File: src/rtl/vga_timing_if.sv
// vga_timing_if: pixel-enable input and timing outputs of the VGA timing
// generator, bundled for connection between the generator (master) and
// its consumer (slave).
interface vga_timing_if;
  logic       pix_en;
  logic [9:0] hpos;
  logic [9:0] vpos;
  logic       hsync;
  logic       vsync;
  logic       visible;
  logic       line_start;
  logic       frame_start;
  logic [7:0] frame_count;

  modport master (
    input  pix_en,
    output hpos, vpos, hsync, vsync, visible, line_start, frame_start, frame_count
  );

  modport slave (
    output pix_en,
    input  hpos, vpos, hsync, vsync, visible, line_start, frame_start, frame_count
  );
endinterface

File: src/rtl/vga_timing_gen.sv
// vga_timing_gen: horizontal/vertical pixel counters with registered sync,
// visible-area and line/frame start flags, all aligned to the position
// they describe. Define VGA_FRAME_COUNT_EN to enable frame_start and the
// 8-bit completed-frame counter; otherwise both outputs are tied to 0.
module vga_timing_gen #(
  parameter int H_DISPLAY = 640,
  parameter int H_FRONT   = 16,
  parameter int H_SYNC    = 96,
  parameter int H_BACK    = 48,
  parameter int V_DISPLAY = 480,
  parameter int V_FRONT   = 10,
  parameter int V_SYNC    = 2,
  parameter int V_BACK    = 33
) (
  input  logic         clk,
  input  logic         rst_n,
  vga_timing_if.master bus
);

  localparam logic [9:0] H_LAST   = 10'(H_DISPLAY + H_FRONT + H_SYNC + H_BACK - 1);
  localparam logic [9:0] V_LAST   = 10'(V_DISPLAY + V_FRONT + V_SYNC + V_BACK - 1);
  localparam logic [9:0] H_VIS    = 10'(H_DISPLAY);
  localparam logic [9:0] V_VIS    = 10'(V_DISPLAY);
  localparam logic [9:0] HS_FIRST = 10'(H_DISPLAY + H_FRONT);
  localparam logic [9:0] HS_LAST  = 10'(H_DISPLAY + H_FRONT + H_SYNC - 1);
  localparam logic [9:0] VS_FIRST = 10'(V_DISPLAY + V_FRONT);
  localparam logic [9:0] VS_LAST  = 10'(V_DISPLAY + V_FRONT + V_SYNC - 1);

  logic [9:0] hpos_q, hpos_d;
  logic [9:0] vpos_q, vpos_d;
  logic       hsync_q, hsync_d;
  logic       vsync_q, vsync_d;
  logic       visible_q, visible_d;
  logic       line_start_q, line_start_d;
  logic       frame_wrap;

  // Next position and the flags describing it, so the registered flags line
  // up with the registered position without a combinational path from pix_en.
  always_comb begin
    // NOTE: every signal gets a default before any branch so no latch is inferred.
    hpos_d     = hpos_q + 10'd1;
    vpos_d     = vpos_q;
    frame_wrap = 1'b0;
    if (hpos_q == H_LAST) begin
      hpos_d = 10'd0;
      if (vpos_q == V_LAST) begin
        vpos_d     = 10'd0;
        frame_wrap = 1'b1;
      end else begin
        vpos_d = vpos_q + 10'd1;
      end
    end
    hsync_d      = !((hpos_d >= HS_FIRST) && (hpos_d <= HS_LAST));
    vsync_d      = !((vpos_d >= VS_FIRST) && (vpos_d <= VS_LAST));
    visible_d    = (hpos_d < H_VIS) && (vpos_d < V_VIS);
    line_start_d = (hpos_d == 10'd0);
  end

  // Position and flag registers: synchronous reset to the (0,0) state, step on pix_en.
  always_ff @(posedge clk) begin
    // NOTE: sequential state uses non-blocking assignments so all registers
    // sample the same pre-edge values.
    if (!rst_n) begin
      hpos_q       <= 10'd0;
      vpos_q       <= 10'd0;
      hsync_q      <= 1'b1;
      vsync_q      <= 1'b1;
      visible_q    <= 1'b1;
      line_start_q <= 1'b1;
    end else if (bus.pix_en) begin
      hpos_q       <= hpos_d;
      vpos_q       <= vpos_d;
      hsync_q      <= hsync_d;
      vsync_q      <= vsync_d;
      visible_q    <= visible_d;
      line_start_q <= line_start_d;
    end
  end

`ifdef VGA_FRAME_COUNT_EN
  logic       frame_start_q;
  logic [7:0] frame_count_q;

  // Frame start flag and completed-frame counter, advanced on the frame wrap step.
  always_ff @(posedge clk) begin
    if (!rst_n) begin
      frame_start_q <= 1'b1;
      frame_count_q <= 8'd0;
    end else if (bus.pix_en) begin
      frame_start_q <= line_start_d && (vpos_d == 10'd0);
      if (frame_wrap) begin
        frame_count_q <= frame_count_q + 8'd1;
      end
    end
  end

  assign bus.frame_start = frame_start_q;
  assign bus.frame_count = frame_count_q;
`else
  logic unused_frame_wrap;
  assign unused_frame_wrap = frame_wrap;
  assign bus.frame_start   = 1'b0;
  assign bus.frame_count   = 8'd0;
`endif

  assign bus.hpos       = hpos_q;
  assign bus.vpos       = vpos_q;
  assign bus.hsync      = hsync_q;
  assign bus.vsync      = vsync_q;
  assign bus.visible    = visible_q;
  assign bus.line_start = line_start_q;

endmodule

File: src/flat_wrapper.sv
// flat-port wrapper written by rule: the top's interface ports become plain ports
module vga_timing_gen_flat 
#(
  parameter int H_DISPLAY = 640,
  parameter int H_FRONT   = 16,
  parameter int H_SYNC    = 96,
  parameter int H_BACK    = 48,
  parameter int V_DISPLAY = 480,
  parameter int V_FRONT   = 10,
  parameter int V_SYNC    = 2,
  parameter int V_BACK    = 33
)
  (clk, rst_n, bus_pix_en, bus_hpos, bus_vpos, bus_hsync, bus_vsync, bus_visible, bus_line_start, bus_frame_start, bus_frame_count);
  vga_timing_if bus_i ();
  input  logic clk;
  input  logic rst_n;
  input wire logic [$bits(bus_i.pix_en)-1:0] bus_pix_en;
  output wire logic [$bits(bus_i.hpos)-1:0] bus_hpos;
  output wire logic [$bits(bus_i.vpos)-1:0] bus_vpos;
  output wire logic [$bits(bus_i.hsync)-1:0] bus_hsync;
  output wire logic [$bits(bus_i.vsync)-1:0] bus_vsync;
  output wire logic [$bits(bus_i.visible)-1:0] bus_visible;
  output wire logic [$bits(bus_i.line_start)-1:0] bus_line_start;
  output wire logic [$bits(bus_i.frame_start)-1:0] bus_frame_start;
  output wire logic [$bits(bus_i.frame_count)-1:0] bus_frame_count;
  assign bus_i.pix_en = bus_pix_en;
  assign bus_hpos = bus_i.hpos;
  assign bus_vpos = bus_i.vpos;
  assign bus_hsync = bus_i.hsync;
  assign bus_vsync = bus_i.vsync;
  assign bus_visible = bus_i.visible;
  assign bus_line_start = bus_i.line_start;
  assign bus_frame_start = bus_i.frame_start;
  assign bus_frame_count = bus_i.frame_count;
  vga_timing_gen #(.H_DISPLAY(H_DISPLAY), .H_FRONT(H_FRONT), .H_SYNC(H_SYNC), .H_BACK(H_BACK), .V_DISPLAY(V_DISPLAY), .V_FRONT(V_FRONT), .V_SYNC(V_SYNC), .V_BACK(V_BACK)) u_core (.clk(clk), .rst_n(rst_n), .bus(bus_i));
endmodule
File: config.mk
export PLATFORM = asap7
export DESIGN_NAME = vga_timing_gen_flat
export DESIGN_NICKNAME = d
export VERILOG_FILES = /design/src/rtl/vga_timing_if.sv /design/src/rtl/vga_timing_gen.sv /design/src/flat_wrapper.sv
export SDC_FILE = /design/constraint.sdc
export NUM_CORES = 1
export LEC_CHECK = 0
export BUFFER_PORTS_ARGS = -buffer_cell BUFx2_ASAP7_75t_R
export CAP_MARGIN = 20
export CORE_ASPECT_RATIO = 1.75
export CORE_MARGIN = 1.5
export CORE_UTILIZATION = 59
export CORNER = TC
export CTS_CLUSTER_DIAMETER = 30
export CTS_CLUSTER_SIZE = 40
export DETAILED_ROUTE_END_ITERATION = 10
export GPL_ROUTABILITY_DRIVEN = 0
export PLACE_DENSITY = 0.86
export SLEW_MARGIN = 10
export SYNTH_ARGS = -nofsm -noshare
export SYNTH_HDL_FRONTEND = slang
export SYNTH_SLANG_ARGS = --single-unit
File: constraint.sdc
# times in ps, capacitances in fF
create_clock -name clk -period 840 [get_ports clk]
set_input_delay 126 -clock clk [delete_from_list [all_inputs] [get_ports clk]]
set_output_delay 126 -clock clk [all_outputs]
set_load 2 [all_outputs]
==> summary.md, run 1 <==
| Metric | Value |
|---|---|
| CTS tree | built |
| Post-synthesis adder-cell area fraction | 0% |
| Worst Skew | 2.974 ps |
| Vias | 1583 |
| Critical path's slowest cell | DFFHQNx1 |
| Worst-path clk slew | 38 ps |
| Leakage Power | 0.02218 uW |
| DRT antenna net count | 0 |
| # IOs | 36 |
| Fin. max-slew vios | 0 |
| CORE AREA | 35.94 um2 |
| Synth Cell Area | 22.13 um2 |
| Chip Height | 11.10 um |
| Die W | 7.629 um |
| Power Density | 2301 mW/mm2 |
| Final nets | 206 |
| Synth-to-layout area growth | 11.86% |
| Share of layout cells above drive strength 1 | 34.83% |
| PortBufs | 26 |
| Design area | 24.76 um2 |
| TNS Setup | 0 ps |
| Maximum root-to-sink buffer count | 2 |
| Post-synthesis simple-gate area fraction | 29.84% |
| Crit end category | register |
| Post-cts resize count | 0 |
| Compound-cell area share of the yosys netlist | 18.84% |
| Via/cell ratio | 6.112 |
| WL final | 426 um |
| Layout fillers | 226 |
| Worst-Margin Slew | 164.3 ps |
| Fin crit share | 39.52% |
| Largest stage delay, worst path | 83 ps |
| Top post-synthesis cells by area | DFFHQNx1 32%, BUFx2 5.6%, INVx1 5.1% |
| Setup CP Type | register to register |
| Die Area | 84.69 um2 |
| Crit start category | register |
| Most frequent cells in the layout | 29 x BUFx2, 26 x INVx1, 24 x DFFHQNx1, 10 x AND2x2 |
| Total track usage | 6.217% |
| Critical Path AT | 384 ps |
| Finish-stage setup viols | 0 |
| # diodes | 0 |
| Max Cap Viol | 0 |
| Post-Syn Instances | 183 |
| Drt wl/cell | 1.645 um |
| Most common cell after layout, fill and taps aside | BUFx2 |
| Crit path top cell by count | OR5x1 |
| Largest family of logic cells by synthesized area | simple AND/OR/NAND/NOR gates |
| Synth unique cells | 29 |
| Crit Path Max Fanout | 10 |
| Clk sinks | 24 |
| Final hold violation count | 0 |
| H-tree depth | 1 |
| Status | finished clean |
| Clk Tree Root Cell | BUFx2 |
| Grt total ovfl | 0 |
| Syn avg cell area | 0.1209 um2 |
| Hold-fix buffers, CTS | 0 |
| Sequential area share after synthesis | 31.62% |
| Post CTS Setup Buffer Count | 0 |
| Relative slew margins | 48.67% |
| Most area-hungry cell type in the Yosys netlist | DFFHQNx1 |
| Violation count after the first detailed-route iteration | 62 |
| Min Tclk post-route | 332.0 ps |
| Register area | 6.998 um2 |
| Largest net degree at the start of global routing | 24 |
| Post-DP Area | 24.54 um2 |
| Hold Path Class | register to register |
| Yosys warnings | 1 |
| Area of the multi-input gates | 12.42 um2 |
| Initial Utilization | 61.58% |
| First-pass iteration count of the detailed router | 2 |
| Vias in the first global route | 1561 |
| Util after Layout | 68.88% |
| Required @ worst endpoint | 892 ps |
| TritonCTS buffer count | 3 |
| RSZ-0062 raised after global routing | false |
| Row count | 29 |
| DRC | 0 |
| Peak supply drop | 979.3 uV |
| Crit-path cells | OR5x1 > OR5x1 > XNOR2x1 > OR5x1 > OA31x2 |
| Synth top area share | 31.62% |
| Post-synthesis xor/xnor area fraction | 7.444% |
| Max frequency | 3012 MHz |
| Global-route wire length before repair | 698 um |
| Hpwl dp | 341.3 um |
| Clock Latency Late Sink | 49 ps |
| #FFs+latches synth | 24 |
worst paths after layout:
check	startpoint	end	slack [ps]	cells after the start
min	u_core.bus.hsync	u_core.bus.hsync	69	2
min reg2reg	u_core.bus.hsync	u_core.bus.hsync	69	2
max	u_core.bus.hpos[4]	u_core.bus.vsync	508	5
max reg2reg	u_core.bus.hpos[4]	u_core.bus.vsync	508	5
stage by stage:
stage / power, uW / setup WS, ps / std cells / hold WS, ps
after CTS: 57.15 / 508.2 / 259 / 69.51
after detailed placement: 44.68 / 470.7 / 256 / 71.01
after floorplan: 43.85 / 540.5 / 191 / 66.27
after global routing: 58.59 / 502.7 / 259 / 70.77
after global placement: 44.53 / 478.1 / 256 / 70.56
final: 56.96 / 508.0 / 259 / 68.62
synthesized netlist by cell type, drive strengths merged:
master and instances:
AO21 7, AO221 1, AND3 9, OA211 4, AND5 1, NAND2 9, AO31 1, XNOR2 10
AND2 10, AOI211 3, OR2 6, AO32 1, OR3 9, OAI21 6, OR4 10, OA31 1
TIELO 1, NAND3 2, INV 26, AOI21 2, OR5 9, NOR2 3, BUF 19, DFFHQN 24
OA21 9
per-layer routing:
layer / wire length [um] / vias to the layer above / global-route usage [%]
M5: 15 / 0 / 1.776
M3: 240 / 85 / 14.54
M4: 34 / 25 / 2.443
M1: - / 645 / -
M6: 0 / 0 / 0
M2: 135 / 828 / 10.99
M7: 0 / - / 0
logic make-up (layout without fill, tap and decap cells):
family	Yosys count	count (layout)
AND/OR/NAND/NOR	68	68
buffers and inverters	45	55
AO/OA/AOI/OAI	35	35
flip-flops	24	24
XOR/XNOR	10	10
other	1	9
final cells by class:
cell class,instances,share of cell area [%]
tie cells,9,1.590
flip-flops and latches,24,28.27
clock buffers,3,0.8834
multi-input cells,113,50.18
repair buffers,26,7.656
inverters,26,4.594
well taps,58,6.832
worst max-delay path: cells and delay by family, from the launching register on:
kind	cells	cell delay (ps)
AO/OA/AOI/OAI	1	27
flip-flops	1	83
AND/OR/NAND/NOR	3	199
XOR/XNOR	1	23
where the power goes:
group | switching [uW] | total, uW | internal [uW]
registers | 1.11 | 35.6 | 34.5
clock network | 10.0 | 13.8 | 3.75
logic | 4.41 | 7.56 | 3.14
sequential cells by signal (all words and copies together), names as in the netlist:
signal                 flops
u_core.bus.visible         1
u_core.bus.hsync           1
u_core.bus.hpos           10
u_core.bus.vsync           1
u_core.bus.line_start      1
u_core.bus.vpos           10
(Power assumes the default switching activity.)
==> run 2, diff against run 1 <==
Settings changed: ABC_AREA set to 1, CORE_UTILIZATION 59 to 51, PLACE_DENSITY 0.86 to 0.78.
Clock period 840 ps to 283 ps, I/O delays scaled along.
==> run 2 against run 1 <==
- sequential share of layout area fell by 6.9 points
- combinational power grew to 9.0 times the previous value
- sequential cell count stayed put
- cell area grew 33%
- hold slack got worse by 41 ps
- non-clock buffer count grew 26
- final cell count is 34% higher
- clock power grew to 3.5 times the previous value
- power grew to 4.0 times the previous value
- clock skew is 2.2 ps higher
- critical path depth is 4 higher
==> summary.md, run 2 <==
| Metric | Value |
|---|---|
| Status | finished clean |
| Final setup margin | 2.611 ps (-505.4 ps) |
| Min Tclk post-route | 280.4 ps (-51.62 ps) |
| Most common cell after layout, fill and taps aside | BUFx2 |
| Maximum root-to-sink buffer count | 2 (unchanged) |
| CORE AREA | 51.54 um2 (+43%) |
| H-tree depth | 1 (unchanged) |
| PortBufs | 26 (unchanged) |
| Setup CP Type | register to register |
| Synth cell count leaders | 26 x INVx1, 24 x DFFHQNx1, 23 x NOR2x1 |
| Largest net degree at the start of global routing | 27 (+13%) |
| Top post-synthesis cells by area | DFFHQNx1 26%, AOI21x1 8.2%, XOR2x2 7.7% |
| #FFs+latches synth | 24 (unchanged) |
| Critical Path AT | 318 ps (-66 ps) |
| Row count | 35 (+21%) |
| Vias | 2008 (+27%) |
| Synth unique cells | 29 (unchanged) |
| Largest stage delay, worst path | 84 ps (about the same) |
| Syn avg cell area | 0.1178 um2 (-2.6%) |
| # diodes | 0 (unchanged) |
| Synth top area share | 25.83% (-5.8 points) |
| Relative slew margins | 63.82% (+15 points) |
| Crit start category | register |
| Peak supply drop | 3341 uV (+240%) |
| # IOs | 36 (unchanged) |
| Worst path buffer plus inverter count | 2 (+2) |
| DR top layer | M5 |
| Violation count after the first detailed-route iteration | 20 (-68%) |
| Min Hold Slack | 27.48 ps (-41.14 ps) |
| Crit-path cells | INVx8 > NOR2x2 > NAND2x2 > NOR3x2 > INVx3 > OAI21x1 > NAND3x1 > OAI21x1 > NAND2x2 |
| Post-synthesis adder-cell area fraction | 0% (unchanged) |
| Hold Path Class | input pin to register |
| Drt wl/cell | 1.569 um (-4.6%) |
| Worst-Margin Slew | 115.8 ps (-48.47 ps) |
| Hold-fix buffers, CTS | 0 (unchanged) |
| First-pass iteration count of the detailed router | 2 (unchanged) |
| Post-synthesis xor/xnor area fraction | 7.696% (+0.25 points) |
| CTS tree | built |
| Hpwl dp | 441.6 um (+29%) |
| Design area | 32.88 um2 (+33%) |
| Required @ worst endpoint | 320 ps (-571 ps) |
| Largest family of logic cells by synthesized area | simple AND/OR/NAND/NOR gates |
| Worst Skew | 5.125 ps (+2.151 ps) |
| Final nets | 282 (+37%) |
| Post-Syn Instances | 230 (+26%) |
| Synth Cell Area | 27.09 um2 (+22%) |
| WL final | 546 um (+28%) |
| Fin crit share | 99.08% (+60 points) |
| Share of layout cells above drive strength 1 | 42.81% (+8.0 points) |
| Chip Height | 12.64 um (+14%) |
| Die Area | 107.6 um2 (+27%) |
| Crit Path Max Fanout | 8 (-2) |
| Most frequent cells in the layout | 29 x BUFx2, 26 x INVx1, 25 x BUFx3, 23 x DFFHQNx1, 22 x NOR2x1 |
| Grt total ovfl | 0 (unchanged) |
| Max Cap Viol | 0 (unchanged) |
| Via/cell ratio | 5.770 (-5.6%) |
| Synth-to-layout area growth | 21.37% |
| Most area-hungry cell type in the Yosys netlist | DFFHQNx1 |
| Crit end category | register |
| Clock Latency Late Sink | 50 ps (about the same) |
| M3 wire length | 321 um (+34%) |
| Layout fillers | 321 (+42%) |
| Fin. max-slew vios | 0 (unchanged) |
| Initial Utilization | 52.56% (-9.0 points) |
| Cell family with most CP delay | simple AND/OR/NAND/NOR gates |
| Sequential area share after synthesis | 25.83% (-5.8 points) |
| DRT antenna net count | 0 (unchanged) |
| RSZ-0062 raised after global routing | true |
| Power Density | 6951 mW/mm2 (+200%) |
| Compound-cell area share of the yosys netlist | 25.24% (+6.4 points) |
| Ys async rst share | 0% (unchanged) |
| Max frequency | 3566 MHz (+18%) |
| Main synth FF type | DFFHQNx1 |
| Die W | 8.509 um (+12%) |
| Post-synthesis simple-gate area fraction | 30.14% (+0.30 points) |
| Post-Place Cells | 333 (+30%) |
| Pre-CTS setup slack | 5.123 ps (-465.5 ps) |
| Global-route wire length before repair | 870 um (+25%) |
| Critical path's slowest cell | DFFHQNx2 |
| Total track usage | 6.186% (-0.031 points) |
| M2 WL | 178 um (+32%) |
| DR WL M4 | 32 um (-5.9%) |
| Yosys warnings | 1 (unchanged) |
| Most frequent cell after synthesis | INVx1 |
| Post-DP Area | 31.45 um2 (+28%) |
| Final hold violation count | 0 (unchanged) |
| Overall Power | 228.5 uW (+300%) |
| Clk sinks | 24 (unchanged) |
| Worst-path clk slew | 43 ps (+4 ps) |
| Finish-stage setup viols | 0 (unchanged) |
| Vias in the first global route | 1923 (+23%) |
| DRC | 0 (unchanged) |
| Fin cells | 348 (+34%) |
| Clk Tree Root Cell | BUFx2 |
| TritonCTS buffer count | 3 (unchanged) |
| Leakage Power | 0.02862 uW (+29%) |
## run 2: layout make-up
cell class	instances	area, um2	share of cell area (%)
repair buffers	52	4.228	12.86
clock buffers	4	0.3353	1.020
tie cells	9	0.3937	1.197
multi-input cells	155	17.15	52.15
inverters	34	1.720	5.233
well taps	70	2.041	6.208
flip-flops and latches	24	7.013	21.33
## run 2: what timing repair did
item,in CTS,in global routing
endpoints found under the setup margin,0,3
gates resized for setup,0,4
endpoints found under the hold margin,0,0
setup buffers,0,11
## run 2: stage by stage
stage / util, % / TNS (ps)
6_report: 63.79 / 0
3_5_place_dp: 61.02 / 0
2_1_floorplan: - / 0
5_1_grt: 63.79 / -11.06
4_1_cts: 61.67 / 0
3_3_place_gp: 61.02 / 0
## run 2: power breakdown
group,internal (uW),leakage [uW],switching (uW)
Combinational,30.8,0.0228,36.9
Clock,17.4,0.000341,31.2
Sequential,106,0.00544,6.53
Total,154,0.0286,74.6
## run 2: cells by family after synthesis
logic type | after synthesis
AND/OR/NAND/NOR | 78
AO/OA/AOI/OAI | 64
XOR/XNOR | 13
other | 1
flip-flops | 24
buffers and inverters | 50
## run 2: metal layers
layer	vias up	global-route usage (%)
M3	90	15.14
M6	0	0
M2	1083	11.41
M4	22	1.306
M5	0	1.332
M1	813	-
M7	-	0
## run 2: worst reg2reg max path, stage by stage (launching register included)
cell and delay [ps]:
DFFHQNx2 84, INVx8 15, NOR2x2 12, NAND2x2 24, NOR3x2 33, INVx3 24
OAI21x1 18, NAND3x1 26, OAI21x1 18, NAND2x2 14
## run 2: final timing paths
kind | start | endpoint | slack (ps) | cells past startpoint
worst max-delay path | u_core.bus.hpos[5] | u_core.bus.vsync | 3 | 9
worst min-delay path | rst_n | u_core.bus.hpos[2] | 27 | 2
worst max register to register | u_core.bus.hpos[5] | u_core.bus.vsync | 3 | 9
worst min register to register | u_core.bus.vpos[9] | u_core.bus.vpos[9] | 68 | 1
==> run 3, diff against run 2 <==
==> constraint.sdc (replaced) <==
# times in ps, capacitances in fF
create_clock -name clk -period 283 [get_ports clk]
set_input_delay 14.15 -clock clk [delete_from_list [all_inputs] [get_ports clk]]
set_output_delay 14.15 -clock clk [all_outputs]
set_load 2 [all_outputs]
==> run 3 against run 2 <==
- count of clock-buffer cells in the layout shrank 1
- cell area fell by 1.6%
- sequential power is essentially flat
- highest routed layer unchanged
- clock skew rose by 0.060 ps
- hold slack worse by 13 ps
- power decreased by 2.2%
- via count is 3.0% lower
- sequential share of layout area grew 0.35 points
- non-clock buffer count decreased by 5
- core utilization decreased by 1.0 points
- critical endpoint is now u_core.bus.hsync
- setup slack improved by 2.9 ps
- fmax is 1.1% higher
==> summary.md, run 3 (same netlist as run 2, synthesis figures left out) <==
| Metric | Value |
|---|---|
| Largest net degree at the start of global routing | 27 (unchanged) |
| Chip Height | 12.64 um (unchanged) |
| Worst-path clk slew | 44 ps (about the same) |
| Drt wl/cell | 1.563 um (-0.40%) |
| Crit end category | register |
| Switch share | 33.63% (+0.97 points) |
| Hold Crit Depth | 3 (+1) |
| Share of layout cells above drive strength 1 | 41.39% (-1.4 points) |
| WL final | 536 um (-1.8%) |
| Violation count after the first detailed-route iteration | 31 (+55%) |
| Critical path's slowest cell | DFFHQNx1 |
| Util after Layout | 62.77% (-1.0 points) |
| Crit path top cell by count | NOR2x2 |
| Die W | 8.509 um (unchanged) |
| Status | finished clean |
| Row count | 35 (unchanged) |
| Fin. max-slew vios | 0 (unchanged) |
| TritonCTS buffer count | 3 (unchanged) |
| Setup CP Type | register to register |
| Worst path buffer plus inverter count | 0 (-2) |
| Crit-path cells | NOR2x2 > NAND2x2 > NOR2x2 > AND3x4 > XOR2x2 > AO21x1 > OAI21x1 > NAND2x1 |
| Max Cap Viol | 0 (unchanged) |
| Power Density | 6908 mW/mm2 (-0.62%) |
| Hold Path Class | input pin to register |
| Leakage Power | 0.02768 uW (-3.3%) |
| Overall Power | 223.5 uW (-2.2%) |
| Combinational power share | 29.9% (+0.3 points) |
| CTS tree | built |
| DRT antenna net count | 0 (unchanged) |
| Clock Latency Late Sink | 51 ps (about the same) |
| Vias in the first global route | 1972 (+2.5%) |
| Global-route wire length before repair | 866 um (-0.46%) |
| First-pass iteration count of the detailed router | 2 (unchanged) |
| Required @ worst endpoint | 321 ps (about the same) |
| Min Tclk post-route | 277.4 ps (-2.941 ps) |
| Crit. path cell count | 8 (-1) |
| CORE AREA | 51.54 um2 (unchanged) |
| Cell family with most CP delay | simple AND/OR/NAND/NOR gates |
| Worst Skew | 5.185 ps (+0.06035 ps) |
| Maximum root-to-sink buffer count | 2 (unchanged) |
| Critical Path AT | 316 ps (-2 ps) |
| Internal cell power | 148.3 uW (-3.6%) |
| Fin cells | 343 (-1.4%) |
| Max frequency | 3604 MHz (+1.1%) |
| Via/cell ratio | 5.676 (-1.6%) |
| DRC | 0 (unchanged) |
| Crit Path Max Fanout | 5 (-3) |
| PortBufs | 26 (unchanged) |
| TNS Setup | 0 ps (unchanged) |
| Relative slew margins | 51.53% (-12 points) |
| # IOs | 36 (unchanged) |
| Most common cell after layout, fill and taps aside | BUFx2 |
| Grt total ovfl | 0 (unchanged) |
| Crit start category | register |
| Design area | 32.35 um2 (-1.6%) |
| Post-DP Area | 31.51 um2 (+0.19%) |
| Worst-Margin Slew | 155.1 ps (+39.32 ps) |
| Most frequent cells in the layout | 30 x BUFx2, 26 x INVx1, 23 x NOR2x1, 23 x DFFHQNx1 |
| Vias | 1947 (-3.0%) |
| Hpwl dp | 432.7 um (-2.0%) |
| Total track usage | 6.206% (+0.020 points) |
| Fin crit share | 98.04% (-1.0 points) |
| Layout fillers | 310 (-3.4%) |
| # diodes | 0 (unchanged) |
| Clk sinks | 24 (unchanged) |
| Final hold violation count | 0 (unchanged) |
| Clk Tree Root Cell | BUFx2 |
| Net Sw Power | 75.15 uW (+0.69%) |
| Synth-to-layout area growth | 19.43% |
| RSZ-0062 raised after global routing | true |
| Register share of total power | 50.2% (+1.1 points) |
| H-tree depth | 1 (unchanged) |
| Largest stage delay, worst path | 70 ps (-14 ps) |
| Finish-stage setup viols | 0 (unchanged) |
| Final nets | 277 (-1.8%) |
| Initial Utilization | 52.56% (unchanged) |
| Die Area | 107.6 um2 (unchanged) |
| Worst reg2reg path depth | 8 (-1) |
| Peak supply drop | 3197 uV (-4.3%) |
| Clock power share | 20.0% (-1.3 points) |
| Post-Place Cells | 333 (unchanged) |
-- run 3: cell type report --
type                       instances  area, um2  area share [%]
multi-input combinational        155      17.09           52.82
sequential                        24      7.013           21.68
timing repair buffer              47      3.805           11.76
tap                               70      2.041           6.309
inverter                          34      1.720           5.318
tie                                9     0.3937           1.217
clock buffer                       3     0.2187          0.6760
clock inverter                     1    0.07290          0.2253
-- run 3: final timing paths --
path	start	to	slack (ps)
setup reg to reg	u_core.bus.hpos[0]	u_core.bus.hsync	6
hold reg to reg	u_core.bus.visible	u_core.bus.visible	67
setup / recovery	u_core.bus.hpos[0]	u_core.bus.hsync	6
hold / removal	bus_pix_en	u_core.bus.vpos[5]	14
-- run 3: worst min-delay path, stage by stage --
cell and delay (ps):
BUFx2 14, BUFx3 39, AOI21x1 18
-- run 3: timing repair --
| item | in CTS | in global routing |
|---|---|---|
| pin swaps | 1 | 1 |
| gates resized for setup | 0 | 2 |
| setup endpoints to repair | 1 | 4 |
| hold endpoints to repair | 2 | 0 |
| setup buffers | 2 | 3 |
| hold buffers | 1 | 0 |
-- run 3: power groups by stage --
stage | clock, uW | sequential [uW] | combinational (uW)
after global placement | 0 | 117 | 65.3
after global routing | 47.0 | 113 | 70.3
final | 44.6 | 112 | 66.7
after CTS | 44.8 | 112 | 67.1
after detailed placement | 0 | 117 | 65.5
after floorplan | 0 | 117 | 51.9
-- run 3: layer usage --
metal	GRT usage (%)	wire [um]	vias to the layer above
M4	1.663	40	22
M3	15.22	316	81
M6	0	0	0
M7	0	0	-
M5	1.443	13	0
M2	10.98	165	1041
M1	-	-	803
-- run 3: through the flow --
stage | hold WS (ps) | setup slack, ps
2_1_floorplan | 31.69 | 11.14
3_3_place_gp | 61.25 | 1.234
3_5_place_dp | 61.96 | 1.504
4_1_cts | 14.82 | 1.825
5_1_grt | 16.82 | -4.207
6_report | 14.00 | 5.552
